<file path="src/rtl/uart_sample_deframer.sv">
// Byte-stream deframer: SYNC, LEN, LEN x (LSB, MSB) [, CSUM] into a sample FIFO.
// Define DEFRAMER_CHECKSUM_EN to add a trailing XOR checksum byte per frame.
module uart_sample_deframer #(
    parameter logic [7:0] SYNC_BYTE      = 8'hA5,
    parameter int         FIFO_DEPTH     = 4,
    parameter int         TIMEOUT_CYCLES = 50_000
) (
    input  logic        clkIn,
    input  logic        nResetIn,
    input  logic [7:0]  rxDataIn,
    input  logic        rxReadyIn,
    output logic [15:0] sampleOut,
    output logic        sampleValidOut,
    input  logic        sampleReadyIn,
    output logic        frameDoneOut,
    output logic        errorOut,
    output logic        overflowOut
);
    localparam int PW = $clog2(FIFO_DEPTH);
    localparam int CW = PW + 1;
    localparam int TW = $clog2(TIMEOUT_CYCLES + 1);
    localparam logic [TW-1:0] TMO_LAST = TW'(TIMEOUT_CYCLES - 1);
    localparam logic [CW-1:0] FULL_CNT = CW'(FIFO_DEPTH);

    typedef enum logic [2:0] {
        S_HUNT,
        S_LEN,
        S_LSB,
        S_MSB
`ifdef DEFRAMER_CHECKSUM_EN
        , S_CSUM
`endif
    } state_t;

    state_t state_q, state_d;
    logic [7:0] cnt_q, cnt_d;
    logic [7:0] lsb_q, lsb_d;
    logic push_q, push_d;
    logic [15:0] push_data_q, push_data_d;
    logic [TW-1:0] tmo_q, tmo_d;
    logic done_q, done_d;
    logic err_q, err_d;
    logic ovf_q, ovf_d;
    logic [15:0] mem_q [FIFO_DEPTH];
    logic [15:0] mem_d [FIFO_DEPTH];
    logic [PW-1:0] wr_q, wr_d;
    logic [PW-1:0] rd_q, rd_d;
    logic [CW-1:0] count_q, count_d;
`ifdef DEFRAMER_CHECKSUM_EN
    logic [7:0] csum_q, csum_d;
`endif

    logic tmo_hit;
    logic do_pop;
    logic do_push;

    // Idle too long inside a frame; a strobe this cycle always rescues it
    assign tmo_hit = (state_q != S_HUNT) && !rxReadyIn && (tmo_q == TMO_LAST);

    // State register
    always_ff @(posedge clkIn or negedge nResetIn) begin
        if (!nResetIn) state_q <= S_HUNT;
        else           state_q <= state_d;
    end

    // Next-state: advance only on a byte strobe, timeout forces HUNT
    always_comb begin
        state_d = state_q;
        if (tmo_hit) begin
            state_d = S_HUNT;
        end else if (rxReadyIn) begin
            unique case (state_q)
                S_HUNT: if (rxDataIn == SYNC_BYTE) state_d = S_LEN;
                S_LEN:  state_d = (rxDataIn == 8'd0) ? S_HUNT : S_LSB;
                S_LSB:  state_d = S_MSB;
                S_MSB: begin
`ifdef DEFRAMER_CHECKSUM_EN
                    state_d = (cnt_q == 8'd1) ? S_CSUM : S_LSB;
`else
                    state_d = (cnt_q == 8'd1) ? S_HUNT : S_LSB;
`endif
                end
`ifdef DEFRAMER_CHECKSUM_EN
                S_CSUM: state_d = S_HUNT;
`endif
                default: state_d = S_HUNT;
            endcase
        end
    end

    // Output decode: frame-done and error pulses, registered below
    always_comb begin
        done_d = 1'b0;
        err_d  = 1'b0;
        if (tmo_hit) begin
            err_d = 1'b1;
        end else if (rxReadyIn) begin
            unique case (state_q)
                S_LEN: err_d = (rxDataIn == 8'd0);
`ifdef DEFRAMER_CHECKSUM_EN
                S_CSUM: begin
                    done_d = (rxDataIn == csum_q);
                    err_d  = (rxDataIn != csum_q);
                end
`else
                S_MSB: done_d = (cnt_q == 8'd1);
`endif
                default: ;
            endcase
        end
    end

    // Frame datapath: sample counter, low byte, staged push, idle timer
    always_comb begin
        cnt_d       = cnt_q;
        lsb_d       = lsb_q;
        push_d      = 1'b0;
        push_data_d = push_data_q;
`ifdef DEFRAMER_CHECKSUM_EN
        csum_d      = csum_q;
`endif
        if (rxReadyIn || state_q == S_HUNT || tmo_hit) tmo_d = '0;
        else                                           tmo_d = tmo_q + TW'(1);
        if (rxReadyIn) begin
            unique case (state_q)
                S_LEN: begin
                    cnt_d = rxDataIn;
`ifdef DEFRAMER_CHECKSUM_EN
                    csum_d = rxDataIn;
`endif
                end
                S_LSB: begin
                    lsb_d = rxDataIn;
`ifdef DEFRAMER_CHECKSUM_EN
                    csum_d = csum_q ^ rxDataIn;
`endif
                end
                S_MSB: begin
                    push_d      = 1'b1;
                    push_data_d = {rxDataIn, lsb_q};
                    cnt_d       = cnt_q - 8'd1;
`ifdef DEFRAMER_CHECKSUM_EN
                    csum_d = csum_q ^ rxDataIn;
`endif
                end
                default: ;
            endcase
        end
    end

    // Sample FIFO: push from staged sample, pop on valid/ready
    always_comb begin
        do_pop  = (count_q != '0) && sampleReadyIn;
        do_push = push_q && ((count_q != FULL_CNT) || do_pop);
        mem_d   = mem_q;
        if (do_push) mem_d[wr_q] = push_data_q;
        wr_d    = do_push ? wr_q + PW'(1) : wr_q;
        rd_d    = do_pop  ? rd_q + PW'(1) : rd_q;
        count_d = count_q;
        if (do_push && !do_pop)      count_d = count_q + CW'(1);
        else if (!do_push && do_pop) count_d = count_q - CW'(1);
        ovf_d   = ovf_q | (push_q & ~do_push);
    end

    // Datapath and FIFO registers
    always_ff @(posedge clkIn or negedge nResetIn) begin
        if (!nResetIn) begin
            cnt_q       <= '0;
            lsb_q       <= '0;
            push_q      <= 1'b0;
            push_data_q <= '0;
            tmo_q       <= '0;
            done_q      <= 1'b0;
            err_q       <= 1'b0;
            ovf_q       <= 1'b0;
            wr_q        <= '0;
            rd_q        <= '0;
            count_q     <= '0;
            for (int i = 0; i < FIFO_DEPTH; i++) mem_q[i] <= '0;
`ifdef DEFRAMER_CHECKSUM_EN
            csum_q      <= '0;
`endif
        end else begin
            cnt_q       <= cnt_d;
            lsb_q       <= lsb_d;
            push_q      <= push_d;
            push_data_q <= push_data_d;
            tmo_q       <= tmo_d;
            done_q      <= done_d;
            err_q       <= err_d;
            ovf_q       <= ovf_d;
            wr_q        <= wr_d;
            rd_q        <= rd_d;
            count_q     <= count_d;
            mem_q       <= mem_d;
`ifdef DEFRAMER_CHECKSUM_EN
            csum_q      <= csum_d;
`endif
        end
    end

    assign sampleOut      = mem_q[rd_q];
    assign sampleValidOut = (count_q != '0);
    assign frameDoneOut   = done_q;
    assign errorOut       = err_q;
    assign overflowOut    = ovf_q;

endmodule
</file>
<file path="config.mk">
export PLATFORM = asap7
export DESIGN_NAME = uart_sample_deframer
export DESIGN_NICKNAME = d
export VERILOG_FILES = /design/src/rtl/uart_sample_deframer.sv
export SDC_FILE = /design/constraint.sdc
export NUM_CORES = 1
export LEC_CHECK = 0
export BUFFER_PORTS_ARGS = -buffer_cell BUFx2_ASAP7_75t_R
export CAP_MARGIN = 20
export CORE_MARGIN = 0.75
export CORE_UTILIZATION = 23
export CORNER = TC
export CTS_BUF_LIST = BUFx4_ASAP7_75t_R BUFx8_ASAP7_75t_R
export DETAILED_ROUTE_END_ITERATION = 8
export GPL_ROUTABILITY_DRIVEN = 1
export PLACE_DENSITY = 0.45
export SYNTH_ARGS = -nofsm -noshare
export SYNTH_HDL_FRONTEND = slang
export SYNTH_SLANG_ARGS = --single-unit
</file>
<file path="constraint.sdc">
# times in ps, capacitances in fF
create_clock -name clkIn -period 340 [get_ports clkIn]
set_input_delay 85 -clock clkIn [delete_from_list [all_inputs] [get_ports clkIn]]
set_output_delay 85 -clock clkIn [all_outputs]
set_load 0.5 [all_outputs]
</file>
==> flow_summary.yaml, run 1 <==
status:
  outcome: "finished with violations"
  violations: "setup timing"
critical_path:
  path_buf_inv: 3
  arrival_ps: 281
  setup.worst_path.class: "register to output port"
  cp-end-kind: "output port"
  crit_required_ps: 255
  crit_slowest_cell: "DFFASRHQNx1"
  path_common_cell: "BUFx3"
  cpPeakStageDelay_ps: 60
  r2r_setup_slack_ps: 52
  crit_fanout: 6
  startpoint_type: "register"
  path_delay_family: "buffers and inverters"
  crit_chain: "BUFx3, BUFx12f, NAND2x2, OA211x2, AO21x1, BUFx3"
sta:
  fin_ws_ps: -26.35
  worstMarginPinSlew_ps: 139.4
  max_slew_margin: 0.5645
  skew_ps: 4.679
  tns_ps: -382.4
  finalCriticalPeriod_ps: 366.4
  setup_viol: 16
  final_hold_viol_count: 0
  rsz0062_at_grt: "yes"
  slew_viol_final: 0
  timing.final.crit_share: 1.078
  max_freq_ghz: 2.730
global_routing:
  grt_pass1_wl_um: 3249
  busiest_layer: "M2"
  grt_overflow: 0
  track_usage: 0.05669
  use_m2: 0.1443
  grt_max_degree: 60
  grt_pass1_vias: 5692
  use_m4: 0.01610
  use_m3: 0.1062
cts:
  numCtsBuffers: 17
  clock-sinks: 125
  cts_tree: "done"
  cts_root_buf: "BUFx4"
  clockBufferDepth: 2
  clk_pin_slew_ps: 17
  clkLatencyLatePin_ps: 79
  h-tree-depth: 4
synth:
  yosysUniqueCellTypes: 32
  yosysWarnings: 1
  syn_inst: 610
  synthArstFlopShare: 1.000
  syn_area_um2: 93.08
  ys_seq_area_frac: 0.5091
  synth.avg_cell_area_um2: 0.1526
  synth_ff_type: "DFFASRHQNx1"
  yosys_register_bits: 125
cells_and_area:
  n_fill_cell: 1826
  post-route-util: 0.2755
  final_area_um2: 110.6
  drive_above_1_share: 0.2360
  fin_nets: 787
  diodes: 0
  area_growth_pct: 18.81
die:
  die_area_um2: 467.3
  die_w_um: 21.62
  rows: 74
  ios: 32
  fp.dieH_um: 21.62
  initial_core_util: 0.2319
  core_um2: 401.4
flow_run:
  drv_cap: 0
min_path:
  min_path_type: "primary input to asynchronous set/reset pin"
routing:
  wl_per_cell_um: 2.255
  dr.first_iter.drc_count: 145
  dr.pass1.iters: 3
  postRouteAntennaNets: 0
  wl_um: 2111
  vias: 6296
  drcViolationCount: 0
  viasPerCell: 6.726
placement:
  finalWeightedCongestion: 0.5195
  place_hpwl_um: 1346
  io_buffer_count: 31
  place_area_um2: 104.1
power:
  powerDensity_mw_per_mm2: 16880
  vdd_drop_max_uv: 3595
  p_leak_uw: 0.07399
-- area by class of cell --
class	instances	area, um^2	area share
flip-flops and latches	125	47.39	0.4285
multi-input cells	401	41.09	0.3715
repair buffers	59	5.788	0.05234
tie cells	125	5.468	0.04944
well taps	148	4.316	0.03902
clock buffers	19	3.178	0.02874
inverters	46	2.056	0.01859
clock inverters	13	1.312	0.01187
-- path summary, 6_finish.rpt --
path                                             from                     end  cells past startpoint
worst max-delay path              rd_q[0]$_DFFE_PN0P_           sampleOut[10]                      6
worst min-delay path                         nResetIn   mem_q[51]$_DFFE_PN0P_                      1
worst max register to register     tmo_q[2]$_DFF_PN0_     tmo_q[10]$_DFF_PN0_                      4
worst min register to register  overflowOut$_DFF_PN0_   overflowOut$_DFF_PN0_                      1
min in group clkIn                          rxReadyIn  state_q[1]$_DFFE_PN0P_                      2
max in group asynchronous                    nResetIn   mem_q[18]$_DFFE_PN0P_                      2
-- per-stage QoR --
stage / power, uW / std cells / hold WS, ps / setup slack, ps
floorplan: 1268 / 734 / 53.69 / 29.38
global placement: 1429 / 895 / 55.52 / 43.74
detailed placement: 1431 / 895 / 56.27 / 42.01
CTS: 1856 / 931 / 7.646 / -27.95
global route: 1949 / 936 / 5.607 / -41.05
finish: 1867 / 936 / 9.302 / -26.35
-- flip-flops by register name, indices dropped and copies added (netlist names), 2 cells and up --
name         count
tmo_q           16
count_q          3
mem_q           64
cnt_q            8
wr_q             2
lsb_q            8
state_q          2
push_data_q     16
rd_q             2
-- placed cells by master, fill, tap and decap left out, types with 3 or more instances in the layout --
cell | netlist | routed
OR4x1 | 8 | 8
AND4x1 | 3 | 3
INVx2 | 1 | 5
OA21x2 | 11 | 11
NOR2x1 | 20 | 20
OAI21x1 | 27 | 27
INVx4 | 0 | 4
XNOR2x2 | 3 | 3
OR2x2 | 23 | 23
BUFx3 | 12 | 31
INVx3 | 0 | 4
AOI221x1 | 3 | 3
AND5x1 | 5 | 5
NAND2x2 | 0 | 7
OR3x1 | 11 | 11
BUFx8 | 0 | 17
NAND2x1 | 39 | 32
OA211x2 | 20 | 20
AO32x1 | 3 | 3
AO21x1 | 35 | 35
AND2x2 | 20 | 20
XOR2x2 | 4 | 4
AND3x1 | 80 | 80
DFFASRHQNx1 | 125 | 125
TIEHIx1 | 1 | 125
BUFx12f | 0 | 4
BUFx2 | 24 | 21
INVx1 | 45 | 43
AOI21x1 | 74 | 74
-- cells in the mapped netlist (3+ instances only) --
library cell  number  area [um^2]
DFFASRHQNx1      125        47.39
AND3x1            80        6.998
AOI21x1           74        8.631
INVx1             45        1.968
NAND2x1           39        3.412
AO21x1            35        3.062
OAI21x1           27        3.149
BUFx2             24        1.750
OR2x2             23        2.012
AND2x2            20        1.750
NOR2x1            20        1.750
OA211x2           20        2.333
BUFx3             12        1.050
OA21x2            11        1.123
OR3x1             11       0.9623
OR4x1              8       0.8165
AND5x1             5       0.5832
XOR2x2             4       0.6415
AND4x1             3       0.3062
AO32x1             3       0.3499
AOI221x1           3       0.6124
XNOR2x2            3       0.4811
-- report_power, final --
part	switching (uW)	internal (uW)	leakage [uW]	total (uW)
Clock	191	196	0.00557	387
Combinational	346	360	0.0457	706
Sequential	155	618	0.0228	773
Total	692	1170	0.0740	1870
-- timing repair --
item / in CTS / in global routing
hold buffers: 0 / 0
endpoints found under the setup margin: 16 / 17
setup buffers: 2 / 4
cloned: 2 / 1
pin swaps: 0 / 2
resized for setup: 12 / 18
-- cells by family (layout without fill, tap and decap cells) --
family | Yosys count | in the layout | share of synthesized area
AND/OR/NAND/NOR | 216 | 216 | 0.2094
buffers and inverters | 83 | 137 | 0.05341
flip-flops | 125 | 125 | 0.5091
other | 1 | 125 | 0.0004699
XOR/XNOR | 7 | 7 | 0.01206
AO/OA/AOI/OAI | 178 | 178 | 0.2155
-- routing by layer --
layer / wire, um / share of wire
M3: 1012 / 0.48
M7: 0 / 0
M4: 114 / 0.054
M2: 957 / 0.45
M6: 0 / 0
M5: 27 / 0.013
Power figures use the tool's default switching activity.
==> run 2, diff against run 1 <==
--- a/config.mk
+++ b/config.mk
@@ -10,7 +10,7 @@
 export CORE_MARGIN = 0.75
 export CORE_UTILIZATION = 23
 export CORNER = TC
-export CTS_BUF_LIST = BUFx4_ASAP7_75t_R BUFx8_ASAP7_75t_R
+export CTS_BUF_LIST = BUFx8_ASAP7_75t_R
 export DETAILED_ROUTE_END_ITERATION = 8
 export GPL_ROUTABILITY_DRIVEN = 1
 export PLACE_DENSITY = 0.45
==> constraint.sdc (replaced) <==
# times in ps, capacitances in fF
create_clock -name clkIn -period 340 [get_ports clkIn]
set_input_delay 85 -clock clkIn [delete_from_list [all_inputs] [get_ports clkIn]]
set_output_delay 85 -clock clkIn [all_outputs]
set_load 5 [all_outputs]
==> run 2 against run 1 <==
Compared with the run above: the flow still finishes with violations (setup timing); sequential power is essentially flat; die area is the same; flip-flop and latch count is the same; hold slack gained 7.6 ps; via count shrank 1.4%; combinational power grew 16%; largest cell class unchanged; clock skew shrank 0.20 ps; critical path depth is the same; total power grew 6.9%; first-iteration DRC count grew 15%; core utilization grew 0.13 points; clock power grew 4%.
==> flow_summary.yaml, run 2 (synthesis results as in run 1) <==
critical_path:
  rr_endpoint: "tmo_q[10]$_DFF_PN0_"
  crit_fanout: 6
  crit_required_ps: 255
  worstRegToRegCells: 4
  arrival_ps: 270
  r2r_start: "tmo_q[2]$_DFF_PN0_"
  r2r_setup_slack_ps: 54
  cp-startpoint: "rd_q[0]$_DFFE_PN0P_"
  cp-end-kind: "output port"
  crit_path_end: "sampleOut[5]"
  startpoint_type: "register"
  setup.worst_path.class: "register to output port"
min_path:
  min_path_type: "primary input to asynchronous set/reset pin"
cts:
  h-tree-depth: 4
  numCtsBuffers: 17
  clkLatencyLatePin_ps: 63
  clockBufferDepth: 2
  cts_root_buf: "BUFx8"
  clock-sinks: 125
  clk_pin_slew_ps: 19
  cts-hold-fix-buffers: 0
  cts_tree: "done"
routing:
  wl_um: 2086
  drcViolationCount: 0
  wl_m4_um: 101
  viasPerCell: 6.634
  dr.pass1.iters: 4
  wl_m2_um: 945
  dr.first_iter.drc_count: 167
  vias: 6209
  postRouteAntennaNets: 0
  wl_per_cell_um: 2.229
  wl_m3_um: 1012
sta:
  finalCriticalPeriod_ps: 354.9
  slew_viol_final: 0
  max_slew_margin: 0.5563
  skew_ps: 4.477
  timing.final.crit_share: 1.044
  setup_viol: 16
  final_hold_viol_count: 0
  tns_ps: -211.6
  max_freq_ghz: 2.818
  rsz0062_at_grt: "yes"
  fin_ws_ps: -14.89
  worstMarginPinSlew_ps: 142.0
power:
  vdd_drop_max_uv: 6262
  powerDensity_mw_per_mm2: 17950
  p_leak_uw: 0.07442
cells_and_area:
  post-route-util: 0.2768
  drive_above_1_share: 0.2335
  area_growth_pct: 19.38
  layout_common_cells: "DFFASRHQNx1, TIEHIx1, AND3x1"
  regMostFlops: "mem_q"
  largest_reg_flops: 64
  largestRegisters: "mem_q (64), push_data_q (16), tmo_q (16)"
  diodes: 0
  fin_nets: 787
placement:
  io_buffer_count: 31
  place_hpwl_um: 1379
  finalWeightedCongestion: 0.5238
  place_ws_ps: 36.02
die:
  fp.dieH_um: 21.62
  ios: 32
  initial_core_util: 0.2319
  core_um2: 401.4
  die_area_um2: 467.3
  rows: 74
  die_w_um: 21.62
global_routing:
  grt_pass1_vias: 5662
  track_usage: 0.05658
  grt_overflow: 0
  grt_pass1_wl_um: 3246
  grt_max_degree: 66
flow_run:
  drv_cap: 0
status:
  violations: "setup timing"
  outcome: "finished with violations"
==> run 2: cell type report <==
cell class / instances / area [um^2]
tie cells: 125 / 5.468
clock inverters: 14 / 1.779
fillers: 1797 / 290.2
flip-flops and latches: 125 / 47.39
repair buffers: 59 / 5.978
multi-input cells: 401 / 40.97
clock buffers: 18 / 3.149
well taps: 148 / 4.316
inverters: 46 / 2.070
==> run 2: layer usage <==
| metal | global-route usage | up-vias | part of all wire |
|---|---|---|---|
| M6 | 0 | 0 | 0 |
| M1 | - | 2317 | - |
| M2 | 0.1417 | 3659 | 0.45 |
| M4 | 0.01289 | 30 | 0.048 |
| M5 | 0.01190 | 0 | 0.013 |
| M3 | 0.1098 | 203 | 0.49 |
| M7 | 0 | - | 0 |
==> run 2: worst max-delay path, cell delays in order, from the launching register on <==
cell         delay [ps]
DFFASRHQNx1          59
BUFx6f               28
BUFx12f              24
NAND2x2               8
OA211x2              36
AO21x1               23
BUFx3                24
==> run 2: how the worst min path moves through the flow <==
stage,startpoint,to,depth (start not counted)
floorplan,overflowOut$_DFF_PN0_,overflowOut$_DFF_PN0_,1
detailed placement,overflowOut$_DFF_PN0_,overflowOut$_DFF_PN0_,1
CTS,nResetIn,mem_q[51]$_DFFE_PN0P_,1
global placement,overflowOut$_DFF_PN0_,overflowOut$_DFF_PN0_,1
finish,nResetIn,mem_q[51]$_DFFE_PN0P_,1
global route,nResetIn,mem_q[51]$_DFFE_PN0P_,1
==> run 2: where the power goes <==
group	internal (uW)	switching, uW
Clock	202	202
Combinational	378	441
Sequential	618	154
==> run 2: what timing repair did <==
item	CTS	global route
setup buffers	1	2
pin swaps	0	3
cloned	4	0
endpoints found under the setup margin	16	17
gates resized for setup	33	4
==> run 2: stage by stage <==
stage	hold WS [ps]	cells	power (uW)	cell area [um^2]
finish	16.91	936	1995	111.1
global route	14.31	936	2078	111.1
CTS	16.02	934	2009	110.7
detailed placement	56.45	897	1533	104.3
global placement	55.88	897	1530	104.3
floorplan	53.69	734	1366	98.50
